$ cat config.mk
export PLATFORM = asap7
export DESIGN_NAME = spi_slave_core
export DESIGN_NICKNAME = d
export VERILOG_FILES = /design/src/rtl/spi_slave_core.sv
export SDC_FILE = /design/constraint.sdc
export NUM_CORES = 1
export LEC_CHECK = 0
export BUFFER_PORTS_ARGS = -buffer_cell BUFx2_ASAP7_75t_R
export CORE_ASPECT_RATIO = 1.25
export CORE_MARGIN = 1
export CORE_UTILIZATION = 45
export CORNER = BC
export DETAILED_ROUTE_END_ITERATION = 8
export PLACE_DENSITY_LB_ADDON = 0.08
export SLEW_MARGIN = 20
export SYNTH_ARGS = -nofsm -noshare
export SYNTH_HDL_FRONTEND = slang
export SYNTH_SLANG_ARGS = --single-unit
$ cat constraint.sdc
# times in ps, capacitances in fF
create_clock -name clk_i -period 300 [get_ports clk_i]
set_clock_uncertainty 20 [all_clocks]
set_input_delay 45 -clock clk_i [delete_from_list [all_inputs] [get_ports clk_i]]
set_output_delay 45 -clock clk_i [all_outputs]
set_load 2 [all_outputs]
$ cat src/rtl/spi_slave_core.sv
// SPI responder core: oversampled SCK/NSS/MOSI, CPOL/CPHA edge decode, MISO moves SYNC_STAGES+1 clocks after SCK.
// Backpressure: single-entry tx buffer (tx_ready_o low when full or disabled); rx words are pulsed with no backpressure.
module spi_slave_core #(
  parameter int DATA_WIDTH  = 8,
  parameter int SYNC_STAGES = 2
) (
  input  logic                  clk_i,
  input  logic                  rst_n_i,
  input  logic                  en_i,
  input  logic                  cpol_i,
  input  logic                  cpha_i,
  input  logic                  lsb_i,
  input  logic                  spi_sck_i,
  input  logic                  spi_nss_i,
  input  logic                  spi_mosi_i,
  output logic                  spi_miso_o,
  output logic                  spi_miso_oe_o,
  input  logic [DATA_WIDTH-1:0] tx_data_i,
  input  logic                  tx_valid_i,
  output logic                  tx_ready_o,
  output logic [DATA_WIDTH-1:0] rx_data_o,
  output logic                  rx_valid_o,
  output logic                  udr_o,
  output logic                  busy_o
);

  localparam int CW = $clog2(DATA_WIDTH);
  localparam logic [CW-1:0] LAST_BIT = CW'(DATA_WIDTH - 1);

  typedef enum logic {IDLE, ACTIVE} state_t;
  state_t state_q, state_d;

  logic [SYNC_STAGES-1:0] sck_sync, nss_sync, mosi_sync;
  logic                   sck_prev, nss_prev;
  logic                   sck_cur, nss_cur, mosi_cur;
  logic                   sck_rise, sck_fall, lead_edge, trail_edge;
  logic                   sample_edge, shift_edge, nss_fall, nss_rise;

  logic [CW-1:0]          cnt_q;
  logic                   load_pend_q;
  logic                   full_q;
  logic [DATA_WIDTH-1:0]  rx_shift_q, rx_next, tx_shift_q, buf_q;
  logic                   do_load, set_pend, do_sample, do_shift, clr_frame;

  always_ff @(posedge clk_i or negedge rst_n_i) begin
    if (!rst_n_i) begin
      sck_sync  <= '0;
      nss_sync  <= '1;
      mosi_sync <= '0;
      sck_prev  <= 1'b0;
      nss_prev  <= 1'b1;
    end else begin
      sck_sync  <= {sck_sync[SYNC_STAGES-2:0], spi_sck_i};
      nss_sync  <= {nss_sync[SYNC_STAGES-2:0], spi_nss_i};
      mosi_sync <= {mosi_sync[SYNC_STAGES-2:0], spi_mosi_i};
      sck_prev  <= sck_cur;
      nss_prev  <= nss_cur;
    end
  end

  assign sck_cur     = sck_sync[SYNC_STAGES-1];
  assign nss_cur     = nss_sync[SYNC_STAGES-1];
  assign mosi_cur    = mosi_sync[SYNC_STAGES-1];
  assign sck_rise    = sck_cur & ~sck_prev;
  assign sck_fall    = ~sck_cur & sck_prev;
  assign nss_fall    = ~nss_cur & nss_prev;
  assign nss_rise    = nss_cur & ~nss_prev;
  assign lead_edge   = cpol_i ? sck_fall : sck_rise;
  assign trail_edge  = cpol_i ? sck_rise : sck_fall;
  assign sample_edge = cpha_i ? trail_edge : lead_edge;
  assign shift_edge  = cpha_i ? lead_edge : trail_edge;

  assign rx_next = lsb_i ? {mosi_cur, rx_shift_q[DATA_WIDTH-1:1]}
                         : {rx_shift_q[DATA_WIDTH-2:0], mosi_cur};

  always_ff @(posedge clk_i or negedge rst_n_i) begin
    if (!rst_n_i) state_q <= IDLE;
    else          state_q <= state_d;
  end

  always_comb begin
    state_d   = state_q;
    do_load   = 1'b0;
    set_pend  = 1'b0;
    do_sample = 1'b0;
    do_shift  = 1'b0;
    clr_frame = 1'b0;
    case (state_q)
      IDLE: begin
        if (en_i && nss_fall) begin
          state_d = ACTIVE;
          // With CPHA=1 the first bit is driven on the first leading edge, so defer the load.
          if (cpha_i) set_pend = 1'b1;
          else        do_load  = 1'b1;
        end
      end
      ACTIVE: begin
        if (!en_i || nss_rise) begin
          state_d   = IDLE;
          clr_frame = 1'b1;
        end else if (sample_edge) begin
          do_sample = 1'b1;
        end else if (shift_edge) begin
          if (load_pend_q) do_load  = 1'b1;
          else             do_shift = 1'b1;
        end
      end
      default: state_d = IDLE;
    endcase
  end

  always_ff @(posedge clk_i or negedge rst_n_i) begin
    if (!rst_n_i) begin
      cnt_q       <= '0;
      load_pend_q <= 1'b0;
      rx_shift_q  <= '0;
      tx_shift_q  <= '0;
      buf_q       <= '0;
      full_q      <= 1'b0;
      rx_data_o   <= '0;
      rx_valid_o  <= 1'b0;
      udr_o       <= 1'b0;
    end else begin
      rx_valid_o <= 1'b0;
      udr_o      <= 1'b0;

      if (clr_frame) begin
        cnt_q       <= '0;
        load_pend_q <= 1'b0;
      end
      if (set_pend) load_pend_q <= 1'b1;

      if (do_sample) begin
        rx_shift_q <= rx_next;
        if (cnt_q == LAST_BIT) begin
          cnt_q       <= '0;
          load_pend_q <= 1'b1;
          rx_data_o   <= rx_next;
          rx_valid_o  <= 1'b1;
        end else begin
          cnt_q <= cnt_q + CW'(1);
        end
      end

      if (do_shift) begin
        tx_shift_q <= lsb_i ? {1'b0, tx_shift_q[DATA_WIDTH-1:1]}
                            : {tx_shift_q[DATA_WIDTH-2:0], 1'b0};
      end

      if (do_load) begin
        load_pend_q <= 1'b0;
        if (full_q) begin
          tx_shift_q <= buf_q;
        end else begin
          tx_shift_q <= '0;
          udr_o      <= 1'b1;
        end
      end

      // A write landing with an underrun load is kept for the following word.
      if (!en_i)                      full_q <= 1'b0;
      else if (do_load && full_q)     full_q <= 1'b0;
      else if (tx_valid_i && tx_ready_o) begin
        full_q <= 1'b1;
        buf_q  <= tx_data_i;
      end
    end
  end

  assign tx_ready_o    = en_i & ~full_q;
  assign busy_o        = (state_q == ACTIVE);
  assign spi_miso_oe_o = busy_o;
  assign spi_miso_o    = busy_o & (lsb_i ? tx_shift_q[0] : tx_shift_q[DATA_WIDTH-1]);

endmodule

After elaboration in Yosys (flattened, before gate mapping)
Cells that the tools add are included.
{ "totals": {"memories": 0, "inputBits": 18, "ram_bits": 0, "output_inout_bits": 14, "rom_bits": 0, "word_cells": 88, "register_bits": 48, "latchBits": 0} }
{ "op_classes": {"shifts": 0, "reduce_logical": 9, "n_eq_ne": 2, "n_bitwise": 13, "multipliers": 0, "n_div": 0, "muxes": 48, "n_lt_le_gt_ge": 0, "addsub": 1} }
{ "op_table": {"columns": ["cell", "n"], "rows": [
  ["8-bit 2-to-1 mux", 5],
  ["1-bit 2-to-1 mux", 38],
  ["3-bit 2-to-1 mux", 3],
  ["1-bit NOT", 7],
  ["1-bit bitwise AND", 6],
  ["1-bit one-hot mux with 2 select lines", 2],
  ["2-bit nonzero test", 2],
  ["3-bit by 1-bit adder with 3-bit output, second input constant", 1],
  ["3-bit == test, second input constant", 1],
  ["1-bit logical AND", 3],
  ["3-bit by 1-bit != test with 1-bit output, second input constant", 1],
  ["3-bit AND reduction", 1],
  ["2-bit AND reduction", 1],
  ["1-bit logical NOT", 1],
  ["1-bit logical OR", 1]
]} }

Depth between registers and ports, before layout
{ "logic_depth": {"word_depth": 11, "ltp_mapped": 7, "ltp_nobuf": 5} }

Worst setup path after synthesis
No wires, ideal clock.
{ "synth_path": {"path_type": "reg-to-reg", "startpoint": "register state_q (netlist: busy_o)", "endpoint": "register tx_shift_q[6]", "t_required_ps": 264.5, "path_stages_with_launch": 8, "t_arrival_ps": 182.7, "setup_slack_ps": 81.8, "cell_sequence": "DFFASRHQNx1 INVx4 OA211x2 OA211x2 BUFx6f BUFx12f OA22x2 AOI22x1"} }
{ "synth_via": {"elab_chain_len": 3} }
{ "synth_rtl": {"columns": ["element", "line", "rtl"], "rows": [
  ["start, declared", "31", "state_t state_q, state_d;"],
  ["start signal, assigned", "78", "else state_q <= state_d;"],
  ["1-bit NOT", null, null],
  ["1-bit one-hot mux with 2 select lines", "88", "case (state_q)"],
  ["8-bit 2-to-1 mux / 2-bit nonzero test (equally long branches)", null, null],
  ["end signal, assigned", "146", "tx_shift_q <= lsb_i ? {1'b0, tx_shift_q[DATA_WIDTH-1:1]}"],
  ["end signal, assigned", "153", "tx_shift_q <= buf_q;"],
  ["end, declared", "42", "logic [DATA_WIDTH-1:0] rx_shift_q, rx_next, tx_shift_q, buf_q;"]
]} }
Several ways; a longest one is shown, not always the timed one.
A chain may end at the register's enable or synchronous reset.

Final worst setup path
{ "layout_path": {"startpoint": "register state_q (netlist: busy_o)", "endpoint": "register tx_shift_q[2]"} }
Same word-level chain as after synthesis.

==> metrics.md <==
| Metric | Value |
|---|---|
| Outcome | `complete, no violations` |
| Core box area | `approximately 80 um^2` |
| TritonCTS Buffers | `5` |
| Cells after DPL | `between 300 and 400` |
| Synth Warn # | `1` |
| # nets final | `354` |
| Clk Latency, worst-skew pair | `just over 40 ps` |
| Reg2Reg Depth | `5` |
| Worst endpoint required time | `307 ps` |
| Slew Limit Fails | `0` |
| Hold Path End | `mosi_sync[0]$_DFF_PN0_` |
| DIE HEIGHT | `between 10 and 15 um` |
| Drt first pass iters | `2` |
| Clock power share | `roughly a fifth` |
| Final WS setup | `~70 ps` |
| Post-synthesis cell type count | `32` |
| Number of synthesized register bits | `48` |
| Port Buffers | `31` |
| Hold_sp | `spi_mosi_i` |
| Syn_area_per_cell | `around 0.15 um^2` |
| RSZ-0062 raised after global routing | `no` |
| Clock Tree Buf Depth | `2` |
| Setup crit start kind | `register` |
| Final hold violation count | `0` |
| Initial Util | `a little under half` |
| Pre-CTS setup slack | `between 60 and 70 ps` |
| Worst r2r src | `busy_o$_DFF_PN0_` |
| Hold Path Stages | `3` |
| R2R Setup Slk | `approximately 70 ps` |
| Comb pwr share | `between 20% and 30%` |
| Cell area power density | `13200 mW/mm^2` |
| Iter 0 DRT Violations | `72` |
| IO Pins | `32` |
| Layout fillers | `428` |
| Hold Path Class | `in -> reg` |
| Post-route insts no fill | `410` |
| Rel. slew slack | `48.4%` |
| Final setup violation count | `0` |
| CP arrival | `about 240 ps` |
| Std-Cell Rows | `37` |
| Sw Share | `32.3%` |
| Peak VDD IR | `about 3.0 mV` |
| DRC errors left | `0` |
| GPL Wtd Cong | `0.530` |
| Share of layout cells above drive strength 1 | `between 30% and 40%` |
| Setup crit end kind | `register` |
| Max-cap viol count | `0` |
| Post-Synthesis Cell Area | `approximately 37 um^2` |
| Gr ovfl total | `0` |
| Vias | `2362` |
| Largest net degree at the start of global routing | `49` |
| Period utilization | `between 70% and 80%` |
| Internal power | `394 uW` |
| Clk sink count | `48` |
| Chip Width | `10.1 um` |
| Crit path kind | `reg -> reg` |
| ANT cells | `0` |
| Min cycle time layout | `between 200 and 250 ps` |
| Clock transition at the registers of the reported paths | `30 ps` |
| Reg power frac | `between 50% and 60%` |
| Vias in the first global route | `between 2000 and 2500` |
| First-pass GRT wire length | `998 um` |
| H-Tree Depth | `2` |
| Slew @ Worst Pin | `roughly 170 ps` |
| P_leak | `around 20 nW` |
| Area Overhead vs Synth | `19.4%` |
| DRT antenna net count | `0` |
| Resized cells post-CTS | `0` |
| Total GRT Usage | `~6.3%` |
| CTS tree | `built` |
| Launch point of the worst path | `busy_o$_DFF_PN0_` |
| CTS root buf | `BUFx2` |
| Post-DP HPWL | `424 um` |
| Psw | `about 190 uW` |
| DRT Wirelength | `~590 um` |
| Sequential share of the synthesized area | `slightly below 50%` |
| Setup TNS | `0 ps` |
| Capture point of the worst reg-to-reg path | `tx_shift_q[2]$_DFFE_PN0P_` |
| Post-Synthesis Cells | `~250` |
| WL/cell | `between 1 and 1.5 um` |
| Fmax | `4.34 GHz` |
| Crit path max fanout | `17` |
| Via density | `between 5 and 6` |
| Die area | `122 um^2` |
-- per-layer routing --
| layer | up-vias | track usage [%] | routed length [um] |
|---|---|---|---|
| M2 | 1293 | 13.1 | 219 |
| M5 | 0 | 2.33 | 20 |
| M3 | 99 | 13.1 | 300 |
| M4 | 21 | 2.29 | 45 |
| M1 | 949 | - | - |
| M7 | - | 0 | 0 |
| M6 | 0 | 0 | 0 |
-- how the worst max path moves through the flow --
stage                                      endpoint  slack, ps  depth (start not counted)
after floorplan           tx_shift_q[6]$_DFFE_PN0P_         82                          7
after global placement    tx_shift_q[0]$_DFFE_PN0P_         69                          6
after detailed placement  tx_shift_q[0]$_DFFE_PN0P_         69                          6
after CTS                                tx_ready_o         70                          2
after global routing      tx_shift_q[4]$_DFFE_PN0P_         65                          5
final                     tx_shift_q[2]$_DFFE_PN0P_         70                          5
-- kinds of logic after synthesis --
| logic type | count (synthesis) | synth area share [%] |
|---|---|---|
| flip-flops | 48 | 49.3 |
| buffers and inverters | 48 | 7.66 |
| AND/OR/NAND/NOR | 67 | 16.4 |
| XOR/XNOR | 2 | 0.869 |
| AO/OA/AOI/OAI | 81 | 25.7 |
| other | 1 | 0.119 |
-- critical path, stage by stage (launching register included) --
cell,delay [ps]
DFFASRHQNx1,65
INVx4,9
OA211x2,29
OA211x2,47
OA22x2,28
AOI22x1,10
-- Yosys cell counts --
| cell type | number | area share, % |
|---|---|---|
| AO31x2 | 1 | 0.63 |
| XNOR2x2 | 1 | 0.43 |
| INVx2 | 1 | 0.16 |
| AND4x2 | 1 | 0.32 |
| OA22x2 | 7 | 2.8 |
| AOI21x1 | 3 | 0.95 |
| OAI21x1 | 8 | 2.5 |
| OR3x1 | 6 | 1.4 |
| NOR2x1 | 18 | 4.3 |
| AO221x1 | 6 | 2.4 |
| NOR2x2 | 1 | 0.40 |
| OA21x2 | 15 | 4.1 |
| BUFx2 | 9 | 1.8 |
| AND5x1 | 1 | 0.32 |
| BUFx3 | 2 | 0.47 |
| AND2x2 | 23 | 5.5 |
| DFFASRHQNx1 | 48 | 49 |
| OA211x2 | 4 | 1.3 |
| OR2x2 | 1 | 0.24 |
| AO21x1 | 27 | 6.4 |
| INVx1 | 33 | 3.9 |
| AO211x2 | 2 | 1.3 |
| AND3x1 | 3 | 0.71 |
| OR2x4 | 2 | 0.63 |
| AOI22x1 | 7 | 2.8 |
| BUFx12f | 1 | 0.71 |
| TIEHIx1 | 1 | 0.12 |
| BUFx6f | 1 | 0.40 |
| OA31x2 | 1 | 0.59 |
| INVx4 | 1 | 0.24 |
| XOR2x2 | 1 | 0.43 |
| NAND2x1 | 11 | 2.6 |
-- state kept, by name, summed over array words and instances, names as in the netlist --
register,flops
cnt_q,3
busy_o,1
rx_data_o,8
sck_prev,1
load_pend_q,1
nss_prev,1
tx_shift_q,8
udr_o,1
sck_sync,2
rx_shift_q,8
rx_valid_o,1
nss_sync,2
full_q,1
mosi_sync,2
buf_q,8
-- what timing repair did --
action	4_1_cts	5_1_grt
hold buffers	14	1
setup buffers	0	0
endpoints found under the hold margin	11	1
-- power by group through the flow --
stage | clock network (mW) | logic [mW] | registers, mW
6_report | 0.124 | 0.162 | 0.296
5_1_grt | 0.132 | 0.172 | 0.300
4_1_cts | 0.126 | 0.163 | 0.297
3_5_place_dp | 0 | 0.158 | 0.303
3_3_place_gp | 0 | 0.158 | 0.303
2_1_floorplan | 0 | 0.139 | 0.295
-- area by class of cell --
type / instances / area (um^2) / area share [%]
clock buffers: 7 / 0.671 / 1.52
inverters: 35 / 1.59 / 3.61
multi-input cells: 150 / 15.8 / 35.9
flip-flops and latches: 48 / 18.2 / 41.3
well taps: 74 / 2.16 / 4.90
tie cells: 48 / 2.10 / 4.76
repair buffers: 48 / 3.53 / 8.01
-- cell usage in the layout, fill, tap and decap left out, types with 2 or more instances in the layout --
master,Yosys,layout
AND2x2,23,23
AND3x1,3,3
AO211x2,2,2
AO21x1,27,27
AO221x1,6,6
AOI21x1,3,3
AOI22x1,7,7
BUFx2,9,52
BUFx3,2,2
DFFASRHQNx1,48,48
INVx1,33,33
NAND2x1,11,11
NOR2x1,18,18
OA211x2,4,4
OA21x2,15,15
OA22x2,7,7
OAI21x1,8,8
OR2x4,2,2
OR3x1,6,6
TIEHIx1,1,48
-- per-stage QoR --
stage / utilization, % / total power [mW] / hold slack [ps] / area [um^2]
after global placement: 52.6 / 0.460 / 11.1 / 42.3
after global routing: 54.8 / 0.603 / 0.0228 / 44.1
final: 54.8 / 0.582 / 3.23 / 44.1
after detailed placement: 52.6 / 0.461 / 11.4 / 42.3
after floorplan: - / 0.434 / -0.792 / 39.0
after CTS: 54.7 / 0.585 / 1.62 / 44.0
No activity file was read; power rests on OpenSTA's default activity.
